$ cat src/rtl/ipsxe_floating_point_diffprim_pkg.sv
// Shared constants and helpers for the floating-point difference primitive.
// Fixed point is Q24.8 two's complement. Floats use an 8-bit exponent and a 24-bit significand.
package ipsxe_floating_point_diffprim_pkg;

  localparam int DATA_WIDTH     = 32;
  localparam int FIXED_INT_BIT  = 24;
  localparam int FIXED_FRAC_BIT = 8;
  localparam int FLOAT_EXP_BIT  = 8;
  localparam int FLOAT_FRAC_BIT = 24;
  localparam int FLOAT_BIAS     = 2**(FLOAT_EXP_BIT-1) - 1;
  localparam int LOD_W          = $clog2(DATA_WIDTH);

  typedef logic [DATA_WIDTH-1:0] word_t;

  localparam word_t FIXED_MAX      = {1'b0, {(DATA_WIDTH-1){1'b1}}};
  localparam word_t FIXED_MIN      = {1'b1, {(DATA_WIDTH-1){1'b0}}};
  localparam word_t FLOAT_POS_ZERO = '0;

  // Float images of the saturated fixed values: +/-2^(FIXED_INT_BIT-1).
  localparam logic [FLOAT_EXP_BIT-1:0] SAT_FLOAT_EXP =
    FLOAT_EXP_BIT'(FLOAT_BIAS + DATA_WIDTH - 1 - FIXED_FRAC_BIT);
  localparam word_t FLOAT_SAT_POS = {1'b0, SAT_FLOAT_EXP, {(FLOAT_FRAC_BIT-1){1'b0}}};
  localparam word_t FLOAT_SAT_NEG = {1'b1, SAT_FLOAT_EXP, {(FLOAT_FRAC_BIT-1){1'b0}}};

  // Bit index of the most significant one. Returns 0 for a zero input.
  function automatic logic [LOD_W-1:0] lead_one_pos(input word_t v);
    logic [LOD_W-1:0] pos;
    pos = '0;
    for (int i = 0; i < DATA_WIDTH; i++) begin
      if (v[i]) pos = LOD_W'(i);
    end
    return pos;
  endfunction

endpackage

$ cat src/rtl/ipsxe_floating_point_diffprim_fx2fl.sv
// Converts signed fixed point to float with round-to-nearest-even. This block is one register stage.
// A zero input gives +0.0. The two saturation codes map straight to their exact float images.
module ipsxe_floating_point_diffprim_fx2fl
  import ipsxe_floating_point_diffprim_pkg::*;
(
  input  logic  i_aclk,
  input  logic  i_areset,
  input  logic  i_aclken,
  input  word_t i_fixed,
  input  logic  i_valid,
  input  logic  i_ovf,
  output word_t o_float,
  output logic  o_valid,
  output logic  o_overflow
);

  logic                      sign;
  word_t                     mag;
  word_t                     norm;
  logic [LOD_W-1:0]          pos;
  logic [FLOAT_FRAC_BIT-1:0] keep;
  logic                      guard;
  logic                      sticky;
  logic                      round_up;
  logic [FLOAT_FRAC_BIT:0]   sig;
  logic [FLOAT_EXP_BIT-1:0]  exp_c;
  logic [FLOAT_FRAC_BIT-2:0] frac_c;
  word_t                     float_c;

  always_comb begin
    sign     = i_fixed[DATA_WIDTH-1];
    mag      = sign ? (~i_fixed + 1'b1) : i_fixed;
    pos      = lead_one_pos(mag);
    norm     = mag << (LOD_W'(DATA_WIDTH-1) - pos);
    keep     = norm[DATA_WIDTH-1 -: FLOAT_FRAC_BIT];
    guard    = norm[DATA_WIDTH-1-FLOAT_FRAC_BIT];
    sticky   = |norm[DATA_WIDTH-2-FLOAT_FRAC_BIT:0];
    round_up = guard & (sticky | keep[0]);
    sig      = {1'b0, keep} + (FLOAT_FRAC_BIT+1)'(round_up);
    // When rounding carries out, the significand becomes 1.000. The exponent then goes up by one.
    exp_c    = FLOAT_EXP_BIT'(FLOAT_BIAS - FIXED_FRAC_BIT) + FLOAT_EXP_BIT'(pos)
             + FLOAT_EXP_BIT'(sig[FLOAT_FRAC_BIT]);
    frac_c   = sig[FLOAT_FRAC_BIT] ? sig[FLOAT_FRAC_BIT-1:1] : sig[FLOAT_FRAC_BIT-2:0];
    if (i_fixed == '0)            float_c = FLOAT_POS_ZERO;
    else if (i_fixed == FIXED_MIN) float_c = FLOAT_SAT_NEG;
    else if (i_fixed == FIXED_MAX) float_c = FLOAT_SAT_POS;
    else                           float_c = {sign, exp_c, frac_c};
  end

  always_ff @(posedge i_aclk or posedge i_areset) begin
    if (i_areset) begin
      o_float    <= '0;
      o_valid    <= 1'b0;
      o_overflow <= 1'b0;
    end else if (i_aclken) begin
      o_valid    <= i_valid;
      o_overflow <= i_valid & i_ovf;
      if (i_valid) o_float <= float_c;
    end
  end

endmodule

$ cat src/rtl/ipsxe_floating_point_diffprim.sv
// First-difference engine: y[n] = a[n] - a[n-1], computed in fixed point.
// The stages are float->fixed, then subtract against the history, then fixed->float in the fx2fl sub-module.
module ipsxe_floating_point_diffprim
  import ipsxe_floating_point_diffprim_pkg::*;
#(
  parameter int DATA_WIDTH     = ipsxe_floating_point_diffprim_pkg::DATA_WIDTH,
  parameter int FIXED_INT_BIT  = ipsxe_floating_point_diffprim_pkg::FIXED_INT_BIT,
  parameter int FIXED_FRAC_BIT = ipsxe_floating_point_diffprim_pkg::FIXED_FRAC_BIT,
  parameter int FLOAT_EXP_BIT  = ipsxe_floating_point_diffprim_pkg::FLOAT_EXP_BIT,
  parameter int FLOAT_FRAC_BIT = ipsxe_floating_point_diffprim_pkg::FLOAT_FRAC_BIT
) (
  input  logic                  i_aclk,
  input  logic                  i_areset,
  input  logic                  i_aclken,
  input  logic [DATA_WIDTH-1:0] i_axi4s_a_tdata,
  input  logic                  i_axi4s_tvalid,
  input  logic                  i_clear,
  output logic [DATA_WIDTH-1:0] o_axi4s_result_tdata,
  output logic                  o_axi4s_result_tvalid,
  output logic                  o_overflow
);

  localparam int BIAS = 2**(FLOAT_EXP_BIT-1) - 1;
  // An exponent at or above EXP_SAT gives |x| >= 2^(FIXED_INT_BIT-1).
  // At EXP_ALIGN the significand already sits on the fixed-point grid, so no shift is needed.
  localparam logic [FLOAT_EXP_BIT-1:0] EXP_SAT   = FLOAT_EXP_BIT'(BIAS + FIXED_INT_BIT - 1);
  localparam logic [FLOAT_EXP_BIT-1:0] EXP_ALIGN =
    FLOAT_EXP_BIT'(BIAS + FLOAT_FRAC_BIT - 1 - FIXED_FRAC_BIT);

  logic                      a_sign;
  logic [FLOAT_EXP_BIT-1:0]  a_exp;
  logic [FLOAT_FRAC_BIT-2:0] a_man;
  logic [DATA_WIDTH-1:0]     a_sig;
  logic [DATA_WIDTH-1:0]     a_mag;
  logic [DATA_WIDTH-1:0]     fx_c;
  logic                      ovf1_c;

  always_comb begin
    a_sign = i_axi4s_a_tdata[DATA_WIDTH-1];
    a_exp  = i_axi4s_a_tdata[DATA_WIDTH-2 -: FLOAT_EXP_BIT];
    a_man  = i_axi4s_a_tdata[FLOAT_FRAC_BIT-2:0];
    a_sig  = DATA_WIDTH'({1'b1, a_man});
    a_mag  = '0;
    fx_c   = '0;
    ovf1_c = 1'b0;
    if (a_exp == {FLOAT_EXP_BIT{1'b1}}) begin
      // NaN always saturates positive. Only -inf saturates negative.
      ovf1_c = 1'b1;
      fx_c   = (a_sign && a_man == '0) ? FIXED_MIN : FIXED_MAX;
    end else if (a_exp >= EXP_SAT) begin
      ovf1_c = 1'b1;
      fx_c   = a_sign ? FIXED_MIN : FIXED_MAX;
    end else if (a_exp != '0) begin
      if (a_exp >= EXP_ALIGN) a_mag = a_sig << (a_exp - EXP_ALIGN);
      else                    a_mag = a_sig >> (EXP_ALIGN - a_exp);
      fx_c = a_sign ? (~a_mag + 1'b1) : a_mag;
    end
  end

  logic                  s1_valid;
  logic                  s1_clear;
  logic                  s1_ovf;
  logic [DATA_WIDTH-1:0] s1_fx;
  logic [DATA_WIDTH-1:0] hist;
  logic [DATA_WIDTH-1:0] hist_eff;
  logic [DATA_WIDTH:0]   diff;
  logic                  ovf2_c;
  logic [DATA_WIDTH-1:0] d_c;
  logic                  s2_valid;
  logic                  s2_ovf;
  logic [DATA_WIDTH-1:0] s2_d;

  always_comb begin
    hist_eff = s1_clear ? '0 : hist;
    diff     = {s1_fx[DATA_WIDTH-1], s1_fx} - {hist_eff[DATA_WIDTH-1], hist_eff};
    ovf2_c   = diff[DATA_WIDTH] ^ diff[DATA_WIDTH-1];
    d_c      = ovf2_c ? (diff[DATA_WIDTH] ? FIXED_MIN : FIXED_MAX) : diff[DATA_WIDTH-1:0];
  end

  always_ff @(posedge i_aclk or posedge i_areset) begin
    if (i_areset) begin
      s1_valid <= 1'b0;
      s1_clear <= 1'b0;
      s1_ovf   <= 1'b0;
      s1_fx    <= '0;
      s2_valid <= 1'b0;
      s2_ovf   <= 1'b0;
      s2_d     <= '0;
      hist     <= '0;
    end else if (i_aclken) begin
      s1_valid <= i_axi4s_tvalid;
      s1_clear <= i_axi4s_tvalid & i_clear;
      s1_ovf   <= ovf1_c;
      s1_fx    <= fx_c;
      s2_valid <= s1_valid;
      s2_ovf   <= s1_ovf | ovf2_c;
      s2_d     <= d_c;
      // The history holds the converted input, not the saturated difference.
      if (s1_valid) hist <= s1_fx;
    end
  end

  ipsxe_floating_point_diffprim_fx2fl u_fx2fl (
    .i_aclk     (i_aclk),
    .i_areset   (i_areset),
    .i_aclken   (i_aclken),
    .i_fixed    (s2_d),
    .i_valid    (s2_valid),
    .i_ovf      (s2_ovf),
    .o_float    (o_axi4s_result_tdata),
    .o_valid    (o_axi4s_result_tvalid),
    .o_overflow (o_overflow)
  );

endmodule

$ cat config.mk
export PLATFORM = asap7
export DESIGN_NAME = ipsxe_floating_point_diffprim
export DESIGN_NICKNAME = d
export VERILOG_FILES = /design/src/rtl/ipsxe_floating_point_diffprim_pkg.sv /design/src/rtl/ipsxe_floating_point_diffprim_fx2fl.sv /design/src/rtl/ipsxe_floating_point_diffprim.sv
export SDC_FILE = /design/constraint.sdc
export NUM_CORES = 1
export LEC_CHECK = 0
export BUFFER_PORTS_ARGS = -buffer_cell BUFx3_ASAP7_75t_R
export CAP_MARGIN = 20
export CORE_AREA = 2 2 34.1 34.3
export CORNER = TC
export CTS_CLUSTER_DIAMETER = 40
export DETAILED_ROUTE_END_ITERATION = 8
export DIE_AREA = 0 0 36.1 36.3
export GPL_TIMING_DRIVEN = 0
export PLACE_DENSITY = 0.51
export REMOVE_ABC_BUFFERS = 1
export SETUP_SLACK_MARGIN = 2.0
export SYNTH_ARGS = -nofsm -noshare
export SYNTH_HDL_FRONTEND = slang
export SYNTH_SLANG_ARGS = --single-unit
$ cat constraint.sdc
# times in ps, capacitances in fF
create_clock -name i_aclk -period 1335 [get_ports i_aclk]
set_input_delay 66.75 -clock i_aclk [delete_from_list [all_inputs] [get_ports i_aclk]]
set_output_delay 66.75 -clock i_aclk [all_outputs]
set_load 5 [all_outputs]
$ cat asap7_excerpts/config.mk
# Some lines of asap7/config.mk
# A value set with ?= is a default, which the design's own settings replace.
export DONT_USE_CELLS          = *x1p*_ASAP7* *xp*_ASAP7*
export DONT_USE_CELLS          += SDF* ICG*
export IO_PLACER_H             ?= M4
export IO_PLACER_V             ?= M5
export MIN_ROUTING_LAYER       ?= M2
export MIN_CLK_ROUTING_LAYER   ?= M4
export MAX_ROUTING_LAYER       ?= M7
$ cat asap7_excerpts/tech.lef
# Some lines of asap7/lef/asap7_tech_1x_201209.lef
LAYER M2
  TYPE ROUTING ;
  DIRECTION HORIZONTAL ;
  WIDTH 0.018 ;
  PITCH 0.045 0.036 ;
END M2
LAYER M3
  TYPE ROUTING ;
  DIRECTION VERTICAL ;
  PITCH 0.036 ;
  WIDTH 0.018 ;
END M3
LAYER M4
  TYPE ROUTING ;
  DIRECTION HORIZONTAL ;
  PITCH 0.048 ;
  WIDTH 0.024 ;
END M4
LAYER M5
  TYPE ROUTING ;
  DIRECTION VERTICAL ;
  PITCH 0.048 ;
  WIDTH 0.024 ;
END M5
LAYER M6
  TYPE ROUTING ;
  DIRECTION HORIZONTAL ;
  PITCH 0.064 ;
  WIDTH 0.032 ;
END M6
LAYER M7
  TYPE ROUTING ;
  DIRECTION VERTICAL ;
  PITCH 0.064 ;
  WIDTH 0.032 ;
  TYPE ROUTING ;
  DIRECTION VERTICAL ;
END M7
# Some lines of asap7/lef/asap7sc7p5t_28_R_1x_220121a.lef
SITE asap7sc7p5t
  CLASS CORE ;
  SIZE 0.054 BY 0.270 ;
END asap7sc7p5t
$ cat asap7_excerpts/setRC.tcl
# Some lines of asap7/setRC.tcl
# Resistance in kohm and capacitance in fF, per um of wire. Final timing uses extracted values instead.
set_layer_rc -layer M2 -resistance 4.62311E-02 -capacitance 1.84542E-01
set_layer_rc -layer M3 -resistance 3.63251E-02 -capacitance 1.53955E-01
set_layer_rc -layer M4 -resistance 2.03083E-02 -capacitance 1.89434E-01
set_layer_rc -layer M5 -resistance 1.93005E-02 -capacitance 1.71593E-01
set_layer_rc -layer M6 -resistance 1.18619E-02 -capacitance 1.76146E-01
set_layer_rc -layer M7 -resistance 1.25311E-02 -capacitance 1.47030E-01
set_wire_rc -signal -resistance 3.23151E-02 -capacitance 1.73323E-01
set_wire_rc -clock -resistance 5.13971E-02 -capacitance 1.44549E-01
$ cat asap7_excerpts/cells.lib
/* Parts of the Liberty data used for synthesis and timing (excerpt, values as in the source). It
   holds, for a selection of cell families, the type with the most total area after synthesis of the
   first run. Some cells of the worst setup path after layout of the first run are included. Delay
   tables are given for some arcs of that path, cut to the rows and columns near its slews and
   loads. Units and nominal conditions, the same in each file, are given once. Everything else is
   left out. */
/* asap7/lib/NLDM/asap7sc7p5t_AO_RVT_TT_nldm_211120.lib.gz */
library (asap7sc7p5t_AO_RVT_TT_nldm_211120) {
  delay_model : table_lookup;
  capacitive_load_unit (1,ff);
  leakage_power_unit : "1pW";
  time_unit : "1ps";
  voltage_unit : "1V";
  input_threshold_pct_fall : 50;
  input_threshold_pct_rise : 50;
  nom_temperature : 25;
  nom_voltage : 0.7;
  output_threshold_pct_fall : 50;
  output_threshold_pct_rise : 50;
  slew_lower_threshold_pct_fall : 10;
  slew_lower_threshold_pct_rise : 10;
  slew_upper_threshold_pct_fall : 90;
  slew_upper_threshold_pct_rise : 90;
  operating_conditions (PVT_0P7V_25C) {
    process : 1;
    temperature : 25;
    voltage : 0.7;
  }
  lu_table_template (delay_template_7x7_x1) {
    variable_1 : input_net_transition;
    variable_2 : total_output_net_capacitance;
  }
  cell (AO21x1_ASAP7_75t_R) {
    area : 0.08748;
    leakage_power () {
      value : 121.333;
    }
    pin (Y) {
      direction : output;
      function : "(A1 * A2) + (B)";
      timing () {
        related_pin : "A1";
        timing_sense : positive_unate;
        timing_type : combinational;
        cell_rise (delay_template_7x7_x1) {
          index_1 ("40, 80");
          index_2 ("11.52, 23.04");
          values ( \
            "67.0603, 112.454", \
            "71.9463, 117.421" \
          );
        }
      }
    }
    pin (A1) {
      direction : input;
      capacitance : 0.556025;
    }
    pin (A2) {
      direction : input;
      capacitance : 0.57002;
    }
    pin (B) {
      direction : input;
      capacitance : 0.570737;
    }
  }
}
/* asap7/lib/NLDM/asap7sc7p5t_INVBUF_RVT_TT_nldm_220122.lib.gz */
library (asap7sc7p5t_INVBUF_RVT_TT_nldm_211120) {
  lu_table_template (delay_template_7x7_x1) {
    variable_1 : input_net_transition;
    variable_2 : total_output_net_capacitance;
  }
  cell (BUFx6f_ASAP7_75t_R) {
    area : 0.1458;
    pin (Y) {
      direction : output;
      function : "A";
      timing () {
        related_pin : "A";
        timing_sense : positive_unate;
        timing_type : combinational;
        cell_rise (delay_template_7x7_x1) {
          index_1 ("20, 40, 80");
          index_2 ("5.76, 11.52, 23.04");
          values ( \
            "22.1322, 26.3731, 34.3126", \
            "27.1907, 31.4782, 39.4574", \
            "34.1041, 38.4662, 46.4557" \
          );
        }
      }
    }
    pin (A) {
      direction : input;
      capacitance : 1.20287;
    }
  }
}
/* asap7/lib/NLDM/asap7sc7p5t_OA_RVT_TT_nldm_211120.lib.gz */
library (asap7sc7p5t_OA_RVT_TT_nldm_211120) {
  lu_table_template (delay_template_7x7_x1) {
    variable_1 : input_net_transition;
    variable_2 : total_output_net_capacitance;
  }
  cell (OA21x2_ASAP7_75t_R) {
    area : 0.10206;
    pin (Y) {
      direction : output;
      function : "(A1 * B) + (A2 * B)";
      timing () {
        related_pin : "A2";
        timing_sense : positive_unate;
        timing_type : combinational;
        cell_fall (delay_template_7x7_x1) {
          index_1 ("5, 10, 20, 40, 80");
          index_2 ("1.44, 2.88, 5.76");
          values ( \
            "23.7496, 27.2029, 32.9431", \
            "25.1128, 28.5773, 34.3032", \
            "28.2634, 31.7266, 37.4671", \
            "34.282, 37.7652, 43.53", \
            "42.9291, 46.6267, 52.5942" \
          );
        }
      }
    }
    pin (A1) {
      direction : input;
      capacitance : 0.554684;
    }
    pin (A2) {
      direction : input;
      capacitance : 0.584891;
    }
    pin (B) {
      direction : input;
      capacitance : 0.572654;
    }
  }
}
/* asap7/lib/NLDM/asap7sc7p5t_SEQ_RVT_TT_nldm_220123.lib */
library (asap7sc7p5t_SEQ_RVT_TT_nldm_220123) {
  lu_table_template (delay_template_7x7) {
    variable_1 : input_net_transition;
    variable_2 : total_output_net_capacitance;
  }
  cell (DFFASRHQNx1_ASAP7_75t_R) {
    area : 0.37908;
    leakage_power () {
      value : 288.555;
    }
    pin (QN) {
      direction : output;
      function : "IQN";
      timing () {
        related_pin : "CLK";
        timing_sense : non_unate;
        timing_type : rising_edge;
        cell_rise (delay_template_7x7) {
          index_1 ("10, 20, 40");
          index_2 ("5.76, 11.52");
          values ( \
            "80.8384, 105.117", \
            "84.197, 108.496", \
            "89.7751, 114.05" \
          );
        }
      }
    }
    pin (CLK) {
      direction : input;
      capacitance : 0.462899;
    }
    pin (D) {
      direction : input;
      capacitance : 0.561679;
    }
    pin (RESETN) {
      direction : input;
      capacitance : 0.73979;
    }
    pin (SETN) {
      direction : input;
      capacitance : 1.07945;
    }
    ff (IQN,IQNN) {
      clear : "!SETN";
      clocked_on : "CLK";
      next_state : "!D";
      preset : "!RESETN";
    }
  }
}
/* asap7/lib/NLDM/asap7sc7p5t_SIMPLE_RVT_TT_nldm_211120.lib.gz */
library (asap7sc7p5t_SIMPLE_RVT_TT_nldm_211120) {
  lu_table_template (delay_template_7x7_x1) {
    variable_1 : input_net_transition;
    variable_2 : total_output_net_capacitance;
  }
  cell (AND3x1_ASAP7_75t_R) {
    area : 0.08748;
    pin (Y) {
      direction : output;
      function : "(A * B * C)";
      timing () {
        related_pin : "C";
        timing_sense : positive_unate;
        timing_type : combinational;
        cell_fall (delay_template_7x7_x1) {
          index_1 ("20, 40, 80");
          index_2 ("0.72, 1.44");
          values ( \
            "20.4921, 23.1757", \
            "25.9776, 28.7748", \
            "33.5416, 36.483" \
          );
        }
      }
    }
    pin (A) {
      direction : input;
      capacitance : 0.589755;
    }
    pin (B) {
      direction : input;
      capacitance : 0.553015;
    }
    pin (C) {
      direction : input;
      capacitance : 0.55229;
    }
  }
  cell (NAND3x1_ASAP7_75t_R) {
    area : 0.16038;
    pin (Y) {
      direction : output;
      function : "(!A) + (!B) + (!C)";
      timing () {
        related_pin : "A";
        timing_sense : negative_unate;
        timing_type : combinational;
        cell_fall (delay_template_7x7_x1) {
          index_1 ("20, 40");
          index_2 ("2.88, 5.76");
          values ( \
            "17.7969, 25.8329", \
            "22.8364, 32.2364" \
          );
        }
      }
    }
    pin (A) {
      direction : input;
      capacitance : 1.29358;
    }
    pin (B) {
      direction : input;
      capacitance : 1.26033;
    }
    pin (C) {
      direction : input;
      capacitance : 1.208;
    }
  }
  cell (XNOR2x2_ASAP7_75t_R) {
    area : 0.16038;
    leakage_power () {
      value : 236.537;
    }
    pin (Y) {
      direction : output;
      function : "(A * B) + (!A * !B)";
    }
    pin (A) {
      direction : input;
      capacitance : 0.972655;
    }
    pin (B) {
      direction : input;
      capacitance : 0.940348;
    }
  }
}
Word-level counts from Yosys, hierarchy flattened
Cells that the tools add are included.

storage, ports and cells
  register bits after elaboration = 135
  input port bits = 37
  output and inout port bits = 34
  logic and storage cells = 94

cells by class
  add/subtract/negate cells = 9
  magnitude comparators = 2
  equal/unequal tests = 3
  shifts and indexed selects = 3
  mux-type cells = 51
  bitwise operators = 8
  reduce and logical (&&, ||, !) cells = 7

operator list
  kind                                                    count
  two-way mux 32 bit                                      17
  two-way mux 5 bit                                       16
  adder 32 x 1 -> 32 bit (second input constant)          2
  NOT 32 bit                                              2
  subtractor 32 x 32 -> 33 bit                            1
  equality test 32 x 31 -> 1 bit (second input constant)  1
  equality test 32 bit (second input constant)            1
  zero test 32 bit                                        1
  two-way mux 4 bit                                       8
  << shifter 24 x 8 -> 32 bit                             1
  << shifter 32 x 5 -> 32 bit                             1
  right shift 24 x 8 -> 32 bit                            1
  adder 24 x 1 -> 25 bit                                  1
  zero test 23 bit                                        1
  two-way mux 23 bit                                      1
  >= comparator 8 bit (second input constant)             2
  two-way mux 3 bit                                       4
  adder 7 x 5 -> 8 bit (first input constant)             1
  adder 8 x 1 -> 8 bit                                    1
  equality test 8 bit (second input constant)             1
  nonzero test 8 bit                                      1
  subtractor 8 bit (first input constant)                 1
  subtractor 8 bit (second input constant)                1
  OR reduction 7 bit                                      1
  8 further kinds                                         15

Logic depth before layout (Yosys ltp)
Gate-level depths: netlist of the first run.

  word-level depth = 44
  depth in mapped cells = 35
  depth with buffers taken out = 26

By module
From an unflattened synthesis of the first run, not the netlist that was laid out.

second synthesis, totals
  cell total of the unflattened synthesis = 2,257
  area total of the unflattened synthesis = 270.926 um^2

by module, submodules not included
  module                               instances  cells each  area an instance (um^2)  seq. area each (um^2)
  ipsxe_floating_point_diffprim        1          1,428       173.065                  38.287
  ipsxe_floating_point_diffprim_fx2fl  1          829         97.861                   12.510

Worst setup path after synthesis of the first run
No wires, ideal clock.

  path kind = register -> register
  start = register s1_clear
  end = register s2_d[30]
  setup time = 18.9 ps
  arrival = 1,120.8 ps
  required time = 1,316.1 ps
  setup slack = 195.4 ps
  stages on the path, launching flop included = 36
  path buffers = 10
  clock period less this slack = 1,139.6 ps
  cells stage by stage = DFFASRHQNx1 -> BUFx3 -> BUFx3 -> BUFx2 -> BUFx2 -> BUFx2 -> BUFx2 -> BUFx2 -> BUFx2 -> BUFx2 -> BUFx2 -> NAND2x1 -> FAx1 -> AO21x1 -> AND3x1 -> OA31x2 -> AO211x2 -> AOI21x1 -> AO221x1 -> AO32x1 -> AO32x1 -> AO32x1 -> AO32x1 -> AO32x1 -> AO32x1 -> AO32x1 -> AO32x1 -> NAND3x1 -> AND3x1 -> OR4x1 -> AO21x1 -> AO21x1 -> AO21x1 -> XNOR2x2 -> AO21x1 -> OA21x2

between the ends
  cells in the longest elaborated chain, start to end = 4
  elaborated cells between the ends (all ways) = 5
  those cells by class = add/sub: 1; mux: 3; bitwise: 1

RTL lines
  element                                                  RTL line                                                                  text
  from (decl)                                              ipsxe_floating_point_diffprim.sv:61                                       logic s1_clear;
  from (signal assigned)                                   ipsxe_floating_point_diffprim.sv:92                                       s1_clear <= i_axi4s_tvalid & i_clear;
  two-way mux 32 bit *                                     ipsxe_floating_point_diffprim.sv:74                                       hist_eff = s1_clear ? '0 : hist;
  subtractor 32 x 32 -> 33 bit *                           ipsxe_floating_point_diffprim.sv:75                                       diff = {s1_fx[DATA_WIDTH-1], s1_fx} - {hist_eff[DATA_WIDTH-1], hist_eff};
  two-way mux 32 bit or bitwise XOR 1 bit (tied branches)  ipsxe_floating_point_diffprim.sv:77, ipsxe_floating_point_diffprim.sv:76
  two-way mux 32 bit *                                     ipsxe_floating_point_diffprim.sv:77                                       d_c = ovf2_c ? (diff[DATA_WIDTH] ? FIXED_MIN : FIXED_MAX) : diff[DATA_WIDTH-1:0];
  to (signal assigned)                                     ipsxe_floating_point_diffprim.sv:88                                       s2_d <= '0;
  to (signal assigned)                                     ipsxe_floating_point_diffprim.sv:97                                       s2_d <= d_c;
  to (decl)                                                ipsxe_floating_point_diffprim.sv:71                                       logic [DATA_WIDTH-1:0] s2_d;

Mark *: on every way between the ends. The rest lies on a longest branch, timed or not.
A chain may end at the register's enable or synchronous reset.

Worst setup path after layout of the first run
  start = register s1_clear
  end = register s2_d[3]

Same word-level chain as after synthesis.

The excerpt's cells in the synthesized netlist of the first run
cells by type
  cell type         count  total area (um^2)
  DFFASRHQNx1       134    50.797
  XNOR2x2           123    19.727
  AO21x1            224    19.596
  OA21x2            190    19.391
  AND3x1            144    12.597
  NAND3x1           10     1.604
  BUFx6f            6      0.875
  other types (48)  1,336  131.205
  all cells         2,167  255.792

Cell delays on the worst setup path of the routed design of the first run
With extracted wires. A load is pins plus wire; the timer also models wire resistance, so a delay can differ from the table's value at that load.

launch
  path kind = register -> register
  launch clock arrival = 81.6 ps

arc by arc
  cell type       pins       edges         wire delay to the input (ps)  slew at the input (ps)  load (fF)  arc delay (ps)
  DFFASRHQNx1     CLK -> QN  rise -> rise  0.0                           13.7                    7.30       88.0
  BUFx6f          A -> Y     rise -> rise  0.8                           78.6                    12.57      37.2
  BUFx6f          A -> Y     rise -> rise  3.1                           27.9                    10.58      26.4
  BUFx6f          A -> Y     rise -> rise  2.6                           23.2                    10.16      24.9
  BUFx6f          A -> Y     rise -> rise  2.3                           22.2                    12.80      26.4
  BUFx10          A -> Y     rise -> rise  3.5                           26.8                    14.99      30.0
  AND2x2          B -> Y     rise -> rise  5.2                           27.0                    1.04       24.8
  XNOR2x2         B -> Y     rise -> fall  0.1                           10.5                    2.65       38.7
  AO221x1         C -> Y     fall -> fall  0.1                           17.3                    0.65       32.0
  OA21x2          A2 -> Y    fall -> fall  0.0                           12.7                    3.06       29.6
  OAI21x1         A1 -> Y    fall -> rise  0.5                           17.2                    2.21       20.0
  AO221x1         A1 -> Y    rise -> rise  0.4                           27.7                    2.45       41.4
  [5 not listed]  -          -             -                             -                       -          -
  AO32x1          A1 -> Y    rise -> rise  0.4                           30.8                    2.90       39.7
  AO32x1          A1 -> Y    rise -> rise  0.5                           32.4                    1.53       34.1
  NAND3x1         A -> Y     rise -> fall  0.1                           20.8                    3.21       18.8
  AND3x1          C -> Y     fall -> fall  0.5                           26.8                    0.61       21.9
  OR4x1           C -> Y     fall -> fall  0.0                           9.3                     3.14       48.4
  OA21x2          A2 -> Y    fall -> fall  0.2                           31.4                    0.72       29.9
  AO21x1          B -> Y     fall -> fall  0.1                           10.3                    0.63       21.7
  AO21x1          A2 -> Y    fall -> fall  0.0                           9.3                     4.43       33.2
  FAx1            CI -> CON  fall -> rise  0.5                           35.9                    2.44       42.0
  AO21x1          A1 -> Y    rise -> rise  0.1                           63.2                    22.95      107.5
  AO31x2          B -> Y     rise -> rise  16.4                          225.9                   1.11       64.1
  OA21x2          B -> Y     rise -> rise  0.2                           18.8                    0.73       23.1

at the end point
  arrival = 1,218.4 ps
  required time = 1,396.0 ps
  setup slack = 177.6 ps

==> impl_results.md, run 1 <==
* CP Class: flop to flop
* R2R depth at 28
* Die area at 0.00131 sq mm
* Cells after Synth at 2167
* Placed Cells at 2514
* Share of the synthesized area in the top cell type at 19.9%
* Crit-path leading delay family: compound AO/OA/AOI/OAI gates
* First-pass GRT wire length at 9.67 mm
* Diode count at 0
* FF-to-FF Start: s1_clear$_DFFE_PP0P_
* RSZ-0062 raised after global routing: false
* I/O Buffers at 70
* Fin. max-slew vios at 0
* Setup ws final at 178 ps
* Top_reg_cell synth: DFFASRHQNx1
* Worst path required time at 1396 ps
* DR iter-0 viols at 454
* Routed wire length at 6.24 mm
* Crit path top cell by count: AO32x1
* WHS Path Cells at 3
* Crit-path slowest cell: AO21x1
* Initial Util at 24.9%
* Setup violation total in the final timing report at 0
* Clock sink total at 134
* Syn Area/Cell at 0.118 sq um
* GRT overflow at 0
* Layout Nets at 2276
* Clock Tree Buf Depth at 2
* Max VDD drop at 2.96 mV
* Max-cap violations at 0
* Run status: completed
* M2 Wirelength at 2.49 mm
* Minimum clock period at 1157 ps
* Layout area overhead at 7.45%
* Share of cells above drive strength 1 at 36.1%
* Power Internal at 0.867 mW
* Fillers at 4778
* Gate power share at 77.3%
* Min-delay worst type: input pin to flop
* HPWL after detailed placement at 4.92 mm
* Largest stage delay, worst path at 108 ps
* Most frequent cells in the layout: AO21x1 (224), OA21x2 (190), INVx1 (181)
* Period utilization at 86.7%
* Die H at 36.3 um
* Power per standard cell area at 5910 mW/mm^2
* Tot Pwr at 1.62 mW
* Synth area leaders: DFFASRHQNx1 (20%), XNOR2x2 (7.7%), AO21x1 (7.7%)
* CP endpoint kind: flop
* Netlist cell types at 55
* CP startpoint: s1_clear$_DFFE_PP0P_
* Static leakage power at 201 nW
* Register area at 50.8 sq um
* Horiz. Die Dim at 36.1 um
* Mapped cell area at 256 sq um
* WL M4 at 383 um
* Worst setup path endpoint: s2_d[3]$_DFFE_PP0P_
* Sw Ratio at 46.6%
* Max-slew headroom at 13.8%
* Vias in the first global route at 18100
* Clk Latency, worst-skew pair at 84 ps
* Final hold violation count at 0
* GP Congestion at 0.584
* CTS tree: done
* Worst reg-to-reg setup slack at 178 ps
* DRC at 0
* Power share of the clock group at 9.7%
* Seq pwr share at 13.0%
* Via count at 20100
* Crit start category: flop
* Clk pin slew, worst setup/hold paths at 14 ps
* Worst-path fanout max at 31
* Worst-Margin Slew at 276 ps
* Area occupied by multi-input gates at 184 sq um
* Final Non-Filler Cells at 2548
* WL M3 at 3.18 mm
* H-tree levels at 4
* YS warnings at 1
* Seq/Total Area, Yosys at 19.9%
* Max Freq at 864 MHz
* Num ports at 71
* Cell taking the most area after synthesis: DFFASRHQNx1
* Switching power at 0.756 mW
* CP arrival at 1218 ps
* 1st-pass router iterations at 5
* Crit path depth at 28
* Commonest non-fill, non-tap cell in the layout: AO21x1
* Pre-CTS WS at 191 ps
* Largest net degree at the start of global routing at 74
* Site Rows at 119
* Core footprint at 0.00103 sq mm
* Synth Register Bits at 134
* Setup Buffers After CTS at 0
* Post-synthesis async set-or-reset flop share at 100%
* Buf/Inv on CP at 5
* Post-cts sizing count at 0
* Routed WL per cell at 2.45 um
* Antenna viol nets, final at 0
* Vias per cell at 7.87
* Reg2reg end: s2_d[3]$_DFFE_PP0P_
* Root Driver: BUFx8
* Total CTS buffers at 17
* Final Skew at 8.96 ps
* Gr usage total at 5.57%
-- worst min-delay path by stage --
stage	from	end	slack, ps
6_report	i_clear	s1_clear$_DFFE_PP0P_	17
5_1_grt	i_clear	s1_clear$_DFFE_PP0P_	12
4_1_cts	i_clear	s1_clear$_DFFE_PP0P_	9
3_5_place_dp	u_fx2fl.o_overflow$_DFFE_PP0P_	u_fx2fl.o_overflow$_DFFE_PP0P_	57
3_3_place_gp	u_fx2fl.o_float[14]$_DFFE_PP0P_	u_fx2fl.o_float[14]$_DFFE_PP0P_	57
2_1_floorplan	s1_ovf$_DFFE_PP0P_	s1_ovf$_DFFE_PP0P_	54
-- registers in the layout, summed over array words and instances (netlist names), 31 cells and up --
| signal | cells |
|---|---|
| hist | 32 |
| u_fx2fl.o_float | 31 |
| s1_fx | 32 |
| s2_d | 32 |
-- stage by stage --
stage / setup TNS, ps / hold WS [ps] / cell area (sq um) / utilization, %
after detailed placement: 0 / 56.9 / 267 / 26.0
final: 0 / 17.0 / 275 / 26.7
after CTS: 0 / 9.04 / 275 / 26.7
after global placement: -2531 / 56.7 / 263 / 25.6
after global routing: 0 / 12.4 / 275 / 26.7
after floorplan: 0 / 54.3 / 248 / -
-- cell usage after synthesis (14+ instances only) --
| master | n |
|---|---|
| AOI22x1 | 37 |
| AOI21x1 | 42 |
| INVx1 | 183 |
| BUFx2 | 153 |
| AO21x1 | 224 |
| AO31x2 | 19 |
| AOI211x1 | 19 |
| OA211x2 | 86 |
| NOR2x1 | 68 |
| OR3x1 | 126 |
| DFFASRHQNx1 | 134 |
| OA22x2 | 14 |
| OA21x2 | 190 |
| AND4x1 | 28 |
| AO32x1 | 36 |
| AND2x2 | 131 |
| OR2x2 | 55 |
| NAND2x1 | 140 |
| AND3x1 | 144 |
| OAI21x1 | 36 |
| XOR2x2 | 21 |
| AO221x1 | 29 |
| XNOR2x2 | 123 |
-- tightest hold or removal path, stage by stage --
cell and delay (ps):
BUFx3 14, AND3x1 15, AO21x1 17
-- power groups by stage --
stage               combinational [mW]  clock [mW]  sequential [mW]
global placement                  1.24           0            0.217
CTS                               1.25       0.160            0.212
global route                      1.31       0.165            0.215
detailed placement                1.25           0            0.214
floorplan                         1.08           0            0.210
finish                            1.25       0.157            0.211
-- logic make-up after synthesis --
kind of cell	count (synthesis)	share of synthesized area [%]
compound gates	788	35.7
xor+xnor	148	9.30
fa+ha+maj	3	0.211
buf+inv	355	8.34
flops	134	19.9
other cells	1	0.0171
simple gates	738	26.5
-- metal layers --
layer  vias to the layer above  track usage (%)  part of all wire [%]
M7                           -                0                     0
M6                           0                0                 0.016
M1                        7751                -                     -
M2                       11300             12.6                    40
M3                         889             11.7                    51
M5                           2             1.48                   3.0
M4                          93             1.22                   6.1
-- area by class of cell --
class	instances	share of cell area (%)
clock buffers	18	1.96
clock inverters	14	0.764
inverters	183	2.93
multi-input cells	1677	66.8
flip-flops and latches	134	18.5
well taps	298	3.16
tie cells	134	2.13
repair buffers	90	3.77
-- repair_timing --
action                                 4_1_cts  5_1_grt
setup endpoints to repair                    0        0
endpoints found under the hold margin        2        0
hold buffers                                 2        0
Power figures use the tool's default switching activity.
==> run 2, diff against run 1 <==
--- a/config.mk
+++ b/config.mk
@@ -7,11 +7,11 @@
 export LEC_CHECK = 0
 export BUFFER_PORTS_ARGS = -buffer_cell BUFx3_ASAP7_75t_R
 export CAP_MARGIN = 20
-export CORE_AREA = 2 2 34.1 34.3
+export CORE_AREA = 2 2 29.2 40.2
 export CORNER = TC
 export CTS_CLUSTER_DIAMETER = 40
 export DETAILED_ROUTE_END_ITERATION = 8
-export DIE_AREA = 0 0 36.1 36.3
+export DIE_AREA = 0 0 31.2 42.2
 export GPL_TIMING_DRIVEN = 0
 export PLACE_DENSITY = 0.51
 export REMOVE_ABC_BUFFERS = 1
==> impl_results.md, run 2 (synthesized netlist as in run 1, its figures left out) <==
* Run status: completed
* Max VDD drop at 3.27 mV
* Horiz. Die Dim at 31.2 um
* Routed WL per cell at 2.41 um
* WL M3 at 3.53 mm
* Worst-Margin Slew at 272 ps
* Seq pwr share at 13.0%
* Period utilization at 89.2%
* Max-cap violations at 0
* CP endpoint kind: flop
* Power share of the clock group at 9.6%
* GP Congestion at 0.604
* Clock Tree Buf Depth at 2
* Vias in the first global route at 18100
* Layout Nets at 2275
* Site Rows at 140
* Post-layout util at 26.9%
* Hold WS at 2.09 ps
* Initial Util at 25.0%
* Core footprint at 0.00102 sq mm
* Max Freq at 840 MHz
* Gr usage total at 5.56%
* Commonest non-fill, non-tap cell in the layout: AO21x1
* Layout area overhead at 7.77%
* Largest stage delay, worst path at 110 ps
* CP Class: flop to flop
* CTS tree: done
* HPWL after detailed placement at 5.08 mm
* Crit-path slowest cell: AO21x1
* RSZ-0062 raised after global routing: false
* Sw Ratio at 46.5%
* Largest net degree at the start of global routing at 74
* Gate power share at 77.3%
* Routed wire length at 6.26 mm
* Fillers at 4634
* First-pass GRT wire length at 9.72 mm
* Diode count at 0
* Switching power at 0.754 mW
* Share of cells above drive strength 1 at 36.1%
* Static leakage power at 201 nW
* Power per standard cell area at 5890 mW/mm^2
* Num ports at 71
* Setup violation total in the final timing report at 0
* Post-cts sizing count at 0
* Final Skew at 20.2 ps
* GRT overflow at 0
* Worst-path fanout max at 31
* Minimum clock period at 1190 ps
* Worst path required time at 1401 ps
* Fin. max-slew vios at 0
* Clk pin slew, worst setup/hold paths at 16 ps
* Most frequent cells in the layout: AO21x1 (224), OA21x2 (190), INVx1 (181)
* Die H at 42.2 um
* M2 Wirelength at 2.21 mm
* Clk Latency, worst-skew pair at 92 ps
* DR iter-0 viols at 526
* Crit start category: flop
* Power Internal at 0.869 mW
* Antenna viol nets, final at 0
* Via count at 19900
* Crit path top cell by count: AO32x1
* Clock sink total at 134
* 1st-pass router iterations at 4
* I/O Buffers at 70
* Final hold violation count at 0
* Min-delay worst type: input pin to async pin
* DRC at 0
* Root Driver: BUFx8
* Vias per cell at 7.64
* WL M4 at 313 um
* Total CTS buffers at 17
* CP arrival at 1257 ps
* Die area at 0.00132 sq mm
* Largest registers: hist (32), s1_fx (32), s2_d (32)
* Max-slew headroom at 15.1%
* H-tree levels at 4
* Worst reg-to-reg setup slack at 145 ps
-- run 2: cell types whose count changed in the layout (fill, tap and decap cells not counted) --
cell          change
INVx5             +1
BUFx10            +1
CKINVDCx5p33      -1
CKINVDCx6p67      -2
-- run 2: through the flow --
stage / setup WS (ps) / total power [mW] / std cells / setup TNS [ps] / instance area, sq um
6_report: 145 / 1.62 / 2600 / 0 / 276
5_1_grt: 100 / 1.69 / 2600 / 0 / 276
4_1_cts: 148 / 1.63 / 2599 / 0 / 276
3_5_place_dp: 155 / 1.47 / 2567 / 0 / 269
3_3_place_gp: -136 / 1.46 / 2549 / -2368 / 265
2_1_floorplan: 59.1 / 1.29 / 2128 / 0 / 248
-- run 2: layer usage --
metal  share of wire, %  vias up  global-route usage [%]
M1                    -     7748                       -
M4                  5.0      102                   0.889
M5                  3.3        0                    1.56
M3                   56      796                    13.0
M2                   35    11200                    11.1
M7                    0        -                       0
M6                    0        0                       0
-- run 2: worst paths after layout --
kind                       depth (start not counted)                      startpoint                        endpoint
setup / recovery                                  28            s1_clear$_DFFE_PP0P_             s2_d[3]$_DFFE_PP0P_
hold / removal                                     2                        i_areset            hist[28]$_DFFE_PP0P_
setup reg to reg                                  28            s1_clear$_DFFE_PP0P_             s2_d[3]$_DFFE_PP0P_
hold reg to reg                                    1  u_fx2fl.o_overflow$_DFFE_PP0P_  u_fx2fl.o_overflow$_DFFE_PP0P_
max in group asynchronous                          3                        i_areset             hist[8]$_DFFE_PP0P_
min in group i_aclk                                3                         i_clear            s1_clear$_DFFE_PP0P_
-- run 2: layout make-up --
class | instances | area (sq um) | area share, %
clock buffer | 20 | 5.66 | 2.05
clock inverter | 12 | 1.18 | 0.428
inverter | 183 | 8.06 | 2.92
multi-input combinational | 1677 | 184 | 66.6
sequential | 134 | 50.8 | 18.4
tap | 351 | 10.2 | 3.71
tie | 134 | 5.86 | 2.13
timing repair buffer | 89 | 10.3 | 3.73
-- run 2: timing repair --
| action | 4_1_cts | 5_1_grt |
|---|---|---|
| setup buffers | 0 | 0 |
| setup endpoints to repair | 0 | 0 |
| hold endpoints to repair | 0 | 1 |
| hold buffers | 0 | 1 |
-- run 2: worst max-delay path: cells and delay by family, from the launching register on --
| family | cells | cell delay (ps) |
|---|---|---|
| buffers and inverters | 5 | 159 |
| AOI/OAI and AO/OA | 17 | 672 |
| DFF | 1 | 105 |
| and+or+nand+nor | 4 | 114 |
| adders and majority gates | 1 | 43 |
| xor gates and xnor gates | 1 | 39 |
-- run 2: power by group through the flow --
stage / Clock (mW) / Combinational (mW) / Sequential [mW]
floorplan: 0 / 1.08 / 0.210
global placement: 0 / 1.24 / 0.216
detailed placement: 0 / 1.25 / 0.214
CTS: 0.159 / 1.26 / 0.212
global route: 0.164 / 1.31 / 0.215
finish: 0.157 / 1.26 / 0.211
